`src/rtl/dsp_job_scheduler.sv`:
```
// dsp_job_scheduler: shares one dsp_top datapath between two requesters.
// Jobs are granted round-robin, the granted requester's samples and results
// are routed through, and every job ends in a done or error pulse.
//
// state  | meaning
// -------+-----------------------------------------------------------
// IDLE   | no job; arbitrate pending requests
// SETUP  | validate latched job, program dsp_mode, pulse start for FFT
// STREAM | pass granted requester's samples into the datapath
// DRAIN  | inputs finished; wait for results or FFT done, bounded
// DONE   | one-cycle job_done pulse
// ERR    | one-cycle job_err pulse (rejected job or drain timeout)
module dsp_job_scheduler #(
  parameter int DATA_WIDTH = 16,
  parameter int LEN_W      = 8,
  parameter int FFT_N      = 8,
  parameter int TIMEOUT    = 64
) (
  input  logic                    clk,
  input  logic                    rst,
  input  logic [1:0]              req,
  input  logic [3:0]              req_mode,
  input  logic [2*LEN_W-1:0]      req_len,
  input  logic [2*DATA_WIDTH-1:0] s_real,
  input  logic [2*DATA_WIDTH-1:0] s_imag,
  input  logic [1:0]              s_valid,
  output logic [1:0]              s_ready,
  output logic [DATA_WIDTH-1:0]   m_real,
  output logic [DATA_WIDTH-1:0]   m_imag,
  output logic [1:0]              m_valid,
  output logic [1:0]              job_done,
  output logic [1:0]              job_err,
  output logic [1:0]              grant,
  output logic [1:0]              dsp_mode,
  output logic                    dsp_start,
  output logic [DATA_WIDTH-1:0]   dsp_din_real,
  output logic [DATA_WIDTH-1:0]   dsp_din_imag,
  output logic                    dsp_din_valid,
  input  logic                    dsp_din_ready,
  input  logic [DATA_WIDTH-1:0]   dsp_dout_real,
  input  logic [DATA_WIDTH-1:0]   dsp_dout_imag,
  input  logic                    dsp_dout_valid,
  input  logic                    dsp_done
);

  localparam logic [1:0] MODE_FFT = 2'd2;
  localparam logic [1:0] MODE_BAD = 2'd3;
  localparam int TMR_W = (TIMEOUT > 1) ? $clog2(TIMEOUT) : 1;

  typedef enum logic [2:0] {
    S_IDLE, S_SETUP, S_STREAM, S_DRAIN, S_DONE, S_ERR
  } state_t;

  state_t state, state_nxt;

  logic             g;
  logic             rr_ptr;
  logic [1:0]       mode_q;
  logic [LEN_W-1:0] len_q;
  logic [LEN_W-1:0] in_cnt;
  logic [LEN_W-1:0] out_cnt;
  logic [TMR_W-1:0] drain_tmr;

  logic                  pick;
  logic [1:0]            pick_mode;
  logic [LEN_W-1:0]      pick_len;
  logic                  is_fft;
  logic                  job_ok;
  logic                  g_ready;
  logic                  g_valid;
  logic [DATA_WIDTH-1:0] g_real;
  logic [DATA_WIDTH-1:0] g_imag;
  logic                  xfer;
  logic                  last_in;
  logic                  finished;

  // requester nearest rr_ptr wins; only meaningful when some req is set
  assign pick      = req[rr_ptr] ? rr_ptr : ~rr_ptr;
  assign pick_mode = pick ? req_mode[3:2] : req_mode[1:0];
  assign pick_len  = pick ? req_len[2*LEN_W-1:LEN_W] : req_len[LEN_W-1:0];

  assign is_fft  = (mode_q == MODE_FFT);
  assign job_ok  = (mode_q != MODE_BAD) && (len_q != '0) &&
                   !(is_fft && (len_q != LEN_W'(FFT_N)));
  // FIR/IIR accept a sample every cycle; FFT applies backpressure
  assign g_ready = is_fft ? dsp_din_ready : 1'b1;
  assign g_valid = g ? s_valid[1] : s_valid[0];
  assign g_real  = g ? s_real[2*DATA_WIDTH-1:DATA_WIDTH] : s_real[DATA_WIDTH-1:0];
  assign g_imag  = g ? s_imag[2*DATA_WIDTH-1:DATA_WIDTH] : s_imag[DATA_WIDTH-1:0];
  assign xfer    = (state == S_STREAM) && g_valid && g_ready;
  assign last_in = (in_cnt == (len_q - LEN_W'(1)));
  assign finished = is_fft ? dsp_done : (out_cnt == len_q);

  assign m_real = dsp_dout_real;
  assign m_imag = dsp_dout_imag;

  // state register, job latch, counters and round-robin pointer
  always_ff @(posedge clk) begin
    if (rst) begin
      state     <= S_IDLE;
      g         <= 1'b0;
      rr_ptr    <= 1'b0;
      mode_q    <= MODE_BAD;
      len_q     <= '0;
      in_cnt    <= '0;
      out_cnt   <= '0;
      drain_tmr <= '0;
      grant     <= '0;
    end else begin
      state <= state_nxt;
      case (state)
        S_IDLE: begin
          if (|req) begin
            g      <= pick;
            mode_q <= pick_mode;
            len_q  <= pick_len;
            grant  <= pick ? 2'b10 : 2'b01;
          end
        end
        S_SETUP: begin
          in_cnt    <= '0;
          out_cnt   <= '0;
          drain_tmr <= TMR_W'(TIMEOUT - 1);
        end
        S_STREAM: begin
          if (xfer) in_cnt <= in_cnt + LEN_W'(1);
        end
        S_DRAIN: begin
          if (drain_tmr != '0) drain_tmr <= drain_tmr - TMR_W'(1);
        end
        S_DONE, S_ERR: begin
          rr_ptr <= ~g;
          grant  <= '0;
        end
        default: ;
      endcase
      if ((state == S_STREAM || state == S_DRAIN) && dsp_dout_valid && (out_cnt != len_q))
        out_cnt <= out_cnt + LEN_W'(1);
    end
  end

  // next-state decode and per-state routing of the shared datapath
  always_comb begin
    state_nxt     = state;
    s_ready       = '0;
    m_valid       = '0;
    job_done      = '0;
    job_err       = '0;
    dsp_mode      = MODE_BAD;
    dsp_start     = 1'b0;
    dsp_din_real  = '0;
    dsp_din_imag  = '0;
    dsp_din_valid = 1'b0;
    case (state)
      S_IDLE: begin
        if (|req) state_nxt = S_SETUP;
      end
      S_SETUP: begin
        if (job_ok) begin
          dsp_mode  = mode_q;
          dsp_start = is_fft;
          state_nxt = S_STREAM;
        end else begin
          state_nxt = S_ERR;
        end
      end
      S_STREAM: begin
        dsp_mode      = mode_q;
        s_ready[g]    = g_ready;
        dsp_din_real  = g_real;
        dsp_din_imag  = g_imag;
        dsp_din_valid = g_valid;
        m_valid[g]    = dsp_dout_valid;
        if (xfer && last_in) state_nxt = S_DRAIN;
      end
      S_DRAIN: begin
        dsp_mode   = mode_q;
        m_valid[g] = dsp_dout_valid;
        if (finished)
          state_nxt = S_DONE;
        else if (drain_tmr == '0)
          state_nxt = S_ERR;
      end
      S_DONE: begin
        dsp_mode    = mode_q;
        job_done[g] = 1'b1;
        state_nxt   = S_IDLE;
      end
      S_ERR: begin
        job_err[g] = 1'b1;
        state_nxt  = S_IDLE;
      end
      default: state_nxt = S_IDLE;
    endcase
  end

endmodule

```
`config.mk`:
```
export PLATFORM = ihp-sg13g2
export DESIGN_NAME = dsp_job_scheduler
export DESIGN_NICKNAME = d
export VERILOG_FILES = /design/src/rtl/dsp_job_scheduler.sv
export SDC_FILE = /design/constraint.sdc
export NUM_CORES = 1
export LEC_CHECK = 0
export ABC_AREA = 1
export BUFFER_PORTS_ARGS = -buffer_cell sg13g2_buf_2
export CORE_ASPECT_RATIO = 1.4
export CORE_MARGIN = 20
export CORE_UTILIZATION = 50
export DETAILED_ROUTE_END_ITERATION = 10
export GPL_TIMING_DRIVEN = 0
export PLACE_DENSITY = 0.89
export SKIP_CTS_REPAIR_TIMING = 1
export SKIP_LAST_GASP = 1
export SLEW_MARGIN = 20
export SYNTH_ARGS = -nofsm -noshare
export SYNTH_HDL_FRONTEND = slang
export SYNTH_SLANG_ARGS = --single-unit
export TNS_END_PERCENT = 30
```
`constraint.sdc`:
```
create_clock -name clk -period 3.8 [get_ports clk]
set_input_delay 0.76 -clock clk [delete_from_list [all_inputs] [get_ports clk]]
set_output_delay 0.76 -clock clk [all_outputs]
set_load 0.05 [all_outputs]
```
==> results.tsv, run 1 <==
metric	value	unit
total_leakage_power	217	nW
wl_metal4	853	um
vias	3656	
tap_cells	0	
drc	0	
overflow	0	
synth_ff_type	dfrbpq_1	
floorplan.die_area	20700	um2
netSwitchingPower	0.000663	W
grt_max_degree	9	
wl_per_cell	24.6	um
fin_crit_sh	0.635	
fill_cells	505	
clkPwrFrac	0.103	
clkLatencyLatePin	0.23	ns
crit_path_end_kind	primary output	
yosysWarnings	1	
dr_wl_metal3	8130	um
coreArea	10200	um2
antenna_cells	0	
fin_nets	818	
numCtsBuffers	9	
dp.cells	682	
synth_top_cell_by_area	dfrbpq_1	
cts_tree	done	
metal2Wirelength	8040	um
synthCells	461	
grt_antenna_before_repair	0	
setup_viol	0	
cp_max_fo	6	
std_cell_rows	31	
gp_congestion	0.614	
yosys.area.top_type_share	0.357	
synth_area_per_cell	11.6	um2
root_buffer	buf_4	
worstSetupStartpointType	flip-flop	
max-slew-margin-rel	0.835	
grt_pass1_wl	24900	um
via_per_inst	5.28	
seqCellArea	1910	um2
worst_ep_required_time	3.04	ns
status	complete, no violations	
start_util	0.526	
fin_crit	2.41	ns
cts_buffer_depth	2	
fmax	0.414	GHz
p_int	0.00104	W
drive_above_1_share	0.270	
io_buffers	169	
die_height	162	um
maxCapViolCount	0	
fin_worst_skew	0.00208	ns
power	0.00170	W
hold_ws	0.307	ns
first_iter_violations	239	
maxSlewViolCount	0	
rsz0062_at_grt	no	
tightestPinTransition	0.414	ns
hold_path_class	flip-flop to flip-flop	
arrival	1.65	ns
power_frac_comb	0.456	
yosysSeqAreaShare	0.357	
hold_violations	0	
vdd_ir_drop_max	4870	uV
syn2layout_area_growth	38.3	%
grt_pass1_vias	3449	
multi_input_area	2690	um2
drv_fanout	0	
htreeDepth	3	
finalSetupTns	0	ns
yosys-top-cells-area	dfrbpq_1 (36%), nand2_1 (12%), o21ai_1 (9.0%), inv_1 (7.5%), a21oi_1 (6.3%)	
seq_power_share	0.441	
grt_usage	0.110	
boundaryPins	203	
crit_type	flip-flop to primary output	
netSwitchingFraction	0.389	
ant_nets	0	
yosysUniqueCellTypes	28	
cts_sinks	39	
powerDensity	230	nW/um2
clk_pin_slew	0.04	ns
ys_seq_elements	39	
place_hpwl	15100	um
drtPass1Iterations	5	
totalWireLength	17000	um
stdcell_count	692	
die_w	127	um
syn_area	5350	um2
layout_setup_ws	1.39	ns
place_ws	1.59	ns
-- final timing paths --
kind / start / end / slack, ns / depth (start not counted)
worst min register to register: grant[0] / grant[0] / 0.31 / 2
worst max register to register: state[0] / len_q[5] / 2.12 / 7
worst min-delay path: grant[0] / grant[0] / 0.31 / 2
worst max-delay path: len_q[0] / dsp_mode[1] / 1.39 / 10
-- metrics by stage --
| stage | util | area, um2 |
|---|---|---|
| after global routing | 0.727 | 7400 |
| after floorplan | - | 5630 |
| after detailed placement | 0.713 | 7260 |
| after global placement | 0.703 | 7160 |
| final | 0.727 | 7400 |
| after CTS | 0.727 | 7400 |
-- flip-flops by register name, summed over array words and instances, names as in the netlist --
register / flops
rr_ptr: 1
in_cnt: 8
drain_tmr: 6
len_q: 8
mode_q: 2
out_cnt: 8
state: 3
g: 1
grant: 2
-- worst max-delay path, cell delays in order, from the launching register on --
cell      delay, ns
dfrbpq_1       0.24
nor2_1         0.15
nand3_1        0.15
nor2_1         0.14
nand3_1        0.16
o21ai_1        0.11
nand2b_1       0.12
nor2_1         0.07
inv_1          0.04
nand4_1        0.09
buf_2          0.17
-- Yosys cell counts (8+ instances only) --
| cell type | instances |
|---|---|
| inv_1 | 74 |
| nor2_1 | 35 |
| nand3_1 | 12 |
| a21oi_1 | 37 |
| nand2_1 | 88 |
| o21ai_1 | 53 |
| xnor2_1 | 8 |
| buf_1 | 46 |
| nor3_1 | 14 |
| a221oi_1 | 9 |
| xor2_1 | 8 |
| dfrbpq_1 | 39 |
-- final cells by class --
| class | count | share of cell area |
|---|---|---|
| multi-input combinational | 300 | 0.364 |
| sequential | 39 | 0.258 |
| timing repair buffer | 183 | 0.221 |
| inverter | 75 | 0.0554 |
| buffer | 46 | 0.0451 |
| tie | 39 | 0.0383 |
| clock buffer | 9 | 0.0177 |
| clock inverter | 1 | 0.000736 |
-- placed cells by master (no fill, tap or decap) --
| cell | netlist | final |
|---|---|---|
| a21oi_1 | 37 | 37 |
| buf_4 | 0 | 9 |
| buf_1 | 46 | 60 |
| buf_2 | 0 | 169 |
| a21oi_2 | 1 | 1 |
| nor2b_1 | 6 | 6 |
| a221oi_1 | 9 | 9 |
| nor4_1 | 3 | 3 |
| nand4_1 | 4 | 4 |
| xnor2_1 | 8 | 8 |
| nand2_2 | 2 | 2 |
| a22oi_1 | 1 | 1 |
| o21ai_1 | 53 | 53 |
| nand3_1 | 12 | 12 |
| inv_1 | 74 | 75 |
| tiehi | 1 | 39 |
| inv_2 | 1 | 1 |
| nand2b_1 | 7 | 7 |
| nand2_1 | 88 | 88 |
| nand3b_1 | 3 | 3 |
| nor3_1 | 14 | 14 |
| nor3_2 | 1 | 1 |
| nor2b_2 | 1 | 1 |
| xor2_1 | 8 | 8 |
| nor2_1 | 35 | 35 |
| and2_1 | 1 | 1 |
| and3_1 | 1 | 1 |
| dfrbpq_1 | 39 | 39 |
| or2_1 | 2 | 2 |
| nor2_2 | 3 | 3 |
-- layer usage --
| layer | part of all wire | global-route usage |
|---|---|---|
| Metal3 | 0.48 | 0.172 |
| Metal4 | 0.050 | 0.00294 |
| Metal2 | 0.47 | 0.277 |
| Metal5 | 0 | 0 |
-- power groups by stage --
stage          registers [W]  logic, W  clock network, W
5_1_grt             0.000759  0.000851          0.000198
2_1_floorplan       0.000747  0.000537                 0
6_report            0.000752  0.000777          0.000175
4_1_cts             0.000750  0.000773          0.000181
3_5_place_dp        0.000756  0.000770                 0
3_3_place_gp        0.000752  0.000730                 0
-- cells by family (layout without fill, tap and decap cells) --
kind of cell	after synthesis	count (layout)	synth area share
flops	39	39	0.357
simple gates	183	183	0.277
buf+inv	121	314	0.139
xor+xnor	16	16	0.0434
other cells	1	39	0.00136
compound gates	101	101	0.182
(Power assumes the default switching activity.)
==> run 2: changes to the inputs <==
--- a/config.mk
+++ b/config.mk
@@ -9,10 +9,10 @@
 export BUFFER_PORTS_ARGS = -buffer_cell sg13g2_buf_2
 export CORE_ASPECT_RATIO = 1.4
 export CORE_MARGIN = 20
-export CORE_UTILIZATION = 50
+export CORE_UTILIZATION = 46
 export DETAILED_ROUTE_END_ITERATION = 10
 export GPL_TIMING_DRIVEN = 0
-export PLACE_DENSITY = 0.89
+export PLACE_DENSITY = 0.82
 export SKIP_CTS_REPAIR_TIMING = 1
 export SKIP_LAST_GASP = 1
 export SLEW_MARGIN = 20
==> constraint.sdc (replaced) <==
create_clock -name clk -period 2.48 [get_ports clk]
set_input_delay 0.496 -clock clk [delete_from_list [all_inputs] [get_ports clk]]
set_output_delay 0.496 -clock clk [all_outputs]
set_load 0.05 [all_outputs]
==> run 2 against run 1 <==
Sequential share of layout area unchanged. Cell area unchanged. First-iteration DRC count decreased by 3.3%. Sequential cell count unchanged. Global-route usage decreased by 0.76 points. Largest cell class unchanged.
==> results.tsv, run 2 (synthesized netlist as in run 1, its figures left out) <==
metric	value	unit
status	complete, no violations	
final_common_cell	buf_2	
tap_cells	0	
cts_buffer_depth	2	
r2r_cells	7	
tightestPinTransition	0.392	ns
multi_input_area	2690	um2
drtPass1Iterations	4	
syn2layout_area_growth	38.3	%
finalSetupTns	0	ns
start_util	0.473	
largestRegisters	in_cnt x8, len_q x8, out_cnt x8	
drv_fanout	0	
dr_wl_metal3	7450	um
fill_cells	642	
cpMostUsedCell	nor2_1	
coreArea	11300	um2
hold_path_class	flip-flop to flip-flop	
totalWireLength	16600	um
rsz0062_at_grt	no	
stdcell_count	692	
top_layer_used	Metal4	
max_stage_delay	0.24	ns
first_iter_violations	231	
wl_per_cell	24.0	um
maxCapViolCount	0	
crit_type	flip-flop to primary output	
die_height	168	um
std_cell_rows	33	
grt_pass1_vias	3402	
root_buffer	buf_4	
r2r-start	state[0]	
powerDensity	353	nW/um2
worstSetupStartpointType	flip-flop	
ant_nets	0	
place_hpwl	14600	um
max-slew-margin-rel	0.843	
fin_nets	818	
fmax	0.469	GHz
min_from	grant[1]	
numCtsBuffers	9	
maxSlewViolCount	0	
dp.cells	682	
clk_pin_slew	0.04	ns
grt_antenna_before_repair	0	
power	0.00261	W
r2r_slack	0.82	ns
cts_tree	done	
io_buffers	169	
htreeDepth	3	
drive_above_1_share	0.270	
fin_worst_skew	0.00507	ns
cp_max_fo	6	
arrival	1.64	ns
seqCellArea	1910	um2
total_leakage_power	278	nW
path_cells	nor2_1 -> nand3_1 -> nor2_1 -> nand3_1 -> o21ai_1 -> nand2b_1 -> nor2_1 -> inv_1 -> nand4_1 -> buf_2	
gp_congestion	0.657	
final_cell_mix	buf_2 (169), nand2_1 (88), inv_1 (75), buf_1 (60), o21ai_1 (53)	
crit_path_end_kind	primary output	
floorplan.die_area	22000	um2
clkLatencyLatePin	0.23	ns
holdPathEnd	grant[1]	
drc	0	
holdPathStages	2	
grt_usage	0.102	
wl_metal4	767	um
cts_sinks	39	
vdd_ir_drop_max	5030	uV
fin_crit_sh	0.861	
worst_ep_required_time	1.98	ns
fin_crit	2.13	ns
antenna_cells	0	
die_w	131	um
metal2Wirelength	8400	um
r2r_end	len_q[2]	
grt_max_degree	9	
setup_viol	0	
grt_pass1_wl	24800	um
via_per_inst	5.23	
vias	3617	
overflow	0	
hold_violations	0	
boundaryPins	203	
cp_slowest_cell	dfrbpq_1	
-- run 2: critical path: cells and delay by family (launching register included) --
kind	cells	cell delay, ns
AO/OA/AOI/OAI	1	0.09
AND/OR/NAND/NOR	7	0.85
buffers and inverters	2	0.22
flip-flops	1	0.24
-- run 2: how the worst max path moves through the flow --
stage	start	end	slack, ns	depth (start not counted)
finish	len_q[0]	dsp_mode[1]	0.35	10
global route	len_q[0]	dsp_mode[1]	0.18	10
CTS	len_q[0]	dsp_mode[1]	0.34	10
detailed placement	req[0]	len_q[5]	0.54	8
global placement	len_q[0]	dsp_mode[1]	0.60	10
floorplan	len_q[0]	dsp_mode[1]	0.50	9
-- run 2: stage by stage --
| step | area, um2 | utilization | hold WS [ns] | setup slack (ns) |
|---|---|---|---|---|
| floorplan | 5630 | - | 0.275 | 0.504 |
| global placement | 7160 | 0.633 | 0.289 | 0.603 |
| detailed placement | 7260 | 0.642 | 0.297 | 0.539 |
| CTS | 7400 | 0.654 | 0.309 | 0.342 |
| global route | 7400 | 0.654 | 0.336 | 0.182 |
| finish | 7400 | 0.654 | 0.306 | 0.346 |
-- run 2: cell type report --
cell class	instances	area share
multi-input cells	300	0.364
flip-flops and latches	39	0.258
repair buffers	183	0.221
inverters	75	0.0554
plain buffers	46	0.0451
tie cells	39	0.0383
clock buffers	9	0.0177
clock inverters	1	0.000736
-- run 2: per-layer routing --
layer	global-route usage	vias to the layer above
Metal5	0	-
Metal4	0.000426	0
Metal3	0.159	104
Metal2	0.263	1610
Metal1	-	1903
-- run 2: power breakdown --
group,switching (W),internal (W)
clock network,0.000145,0.000134
registers,0.0000928,0.00106
logic,0.000776,0.000405
total,0.00101,0.00160
==> run 3: changes to the inputs <==
--- a/config.mk
+++ b/config.mk
@@ -8,7 +8,7 @@
 export ABC_AREA = 1
 export BUFFER_PORTS_ARGS = -buffer_cell sg13g2_buf_2
 export CORE_ASPECT_RATIO = 1.4
-export CORE_MARGIN = 20
+export CORE_MARGIN = 35
 export CORE_UTILIZATION = 46
 export DETAILED_ROUTE_END_ITERATION = 10
 export GPL_TIMING_DRIVEN = 0
==> run 3 against run 2 <==
Routed wire length up 22%. Via count up 3.5%. Fmax down 0.17%. Worst setup slack worse by 0.0037 ns. Critical path depth unchanged. Cell area unchanged. Critical path type unchanged.
==> results.tsv, run 3 (synthesized netlist as in run 1, its figures left out) <==
metric	value	unit
vias	3742	
grt_max_degree	9	
grt_usage	0.0824	
cts_sinks	39	
r2r_cells	7	
htreeDepth	3	
cts_buffer_depth	2	
worst_ep_required_time	1.98	ns
finalSetupTns	0	ns
boundaryPins	203	
vdd_ir_drop_max	6060	uV
cp_slowest_cell	dfrbpq_1	
fmax	0.468	GHz
fin_nets	818	
hold_path_class	flip-flop to flip-flop	
netSwitchingFraction	0.394	
crit_type	flip-flop to primary output	
cp_max_fo	6	
totalWireLength	20300	um
status	complete, no violations	
final_common_cell	buf_2	
drv_fanout	0	
setup_viol	0	
drtPass1Iterations	4	
hold_ws	0.308	ns
fin_crit_sh	0.862	
root_buffer	buf_4	
ant_nets	0	
first_iter_violations	225	
drc	0	
syn2layout_area_growth	38.3	%
powerDensity	356	nW/um2
hold_violations	0	
place_hpwl	18100	um
maxSlewViolCount	0	
io_buffers	169	
p_int	0.00160	W
rsz0062_at_grt	no	
r2r_slack	0.80	ns
grt_pass1_vias	3387	
gp_congestion	0.659	
clkLatencyLatePin	0.23	ns
power	0.00263	W
wl_per_cell	29.4	um
cts_tree	done	
layout_setup_ws	0.342	ns
antenna_cells	0	
power_frac_comb	0.459	
worstSetupStartpointType	flip-flop	
numCtsBuffers	9	
arrival	1.64	ns
largestRegisters	in_cnt x8, len_q x8, out_cnt x8	
fin_worst_skew	0.00732	ns
grt_pass1_wl	27800	um
std_cell_rows	33	
floorplan.die_area	31800	um2
max_stage_delay	0.24	ns
place_ws	0.539	ns
drive_above_1_share	0.270	
seq_power_share	0.436	
max-slew-margin-rel	0.832	
r2r_end	len_q[3]	
tap_cells	0	
fin_crit	2.14	ns
clkPwrFrac	0.105	
start_util	0.473	
coreArea	11300	um2
grt_antenna_before_repair	0	
path_cells	nor2_1 -> nand3_1 -> nor2_1 -> nand3_1 -> o21ai_1 -> nand2b_1 -> nor2_1 -> inv_1 -> nand4_1 -> buf_2	
clk_pin_slew	0.04	ns
maxCapViolCount	0	
r2r-start	state[0]	
final_cell_mix	buf_2 (169), nand2_1 (88), inv_1 (75), buf_1 (60), o21ai_1 (53)	
cpMostUsedCell	nor2_1	
total_leakage_power	280	nW
die_height	198	um
overflow	0	
via_per_inst	5.41	
crit_path_end_kind	primary output	
tightestPinTransition	0.422	ns
die_w	161	um
crit_start	len_q[0]	
crit_path_end	dsp_mode[1]	
netSwitchingPower	0.00104	W
run 3: cell counts in the layout (fill, tap and decap cells not counted):
Identical to the previous run, type by type.
run 3: worst min path at each step:
stage | endpoint | startpoint | cells after the start | slack, ns
finish | grant[0] | grant[0] | 2 | 0.31
detailed placement | out_cnt[7] | out_cnt[7] | 1 | 0.30
global placement | rr_ptr | rr_ptr | 2 | 0.29
global route | grant[0] | grant[0] | 2 | 0.33
floorplan | out_cnt[7] | out_cnt[7] | 1 | 0.27
CTS | out_cnt[7] | out_cnt[7] | 1 | 0.31
run 3: area by class of cell:
class                           count  area, um2
Clock inverter                      1       5.44
Tie cell                           39        283
Clock buffer                        9        131
Fill cell                         642       3920
Sequential cell                    39       1910
Buffer                             46        334
Timing Repair Buffer              183       1630
Inverter                           75        410
Multi-Input combinational cell    300       2690
run 3: metrics by stage:
step                      cell area, um2  instances  utilization
after CTS                           7400        692        0.654
after detailed placement            7260        682        0.642
after floorplan                     5630        499            -
final                               7400        692        0.654
after global routing                7400        692        0.654
after global placement              7160        668        0.633
run 3: power by group through the flow:
stage               registers, W  clock network, W  logic [W]
finish                   0.00115          0.000275    0.00121
global route             0.00116          0.000309    0.00132
CTS                      0.00115          0.000282    0.00120
detailed placement       0.00116                 0    0.00119
global placement         0.00115                 0    0.00113
floorplan                0.00114                 0   0.000823
run 3: layer usage:
| metal | wire [um] | global-route usage |
|---|---|---|
| Metal2 | 9670 | 0.193 |
| Metal4 | 837 | 0.00236 |
| Metal3 | 9840 | 0.140 |
| Metal5 | 0 | 0 |
run 3: critical path, delay by kind of cell, from the launching register on:
family,cells,cell delay (ns)
flip-flops,1,0.24
AND/OR/NAND/NOR,7,0.85
AO/OA/AOI/OAI,1,0.12
buffers and inverters,2,0.21
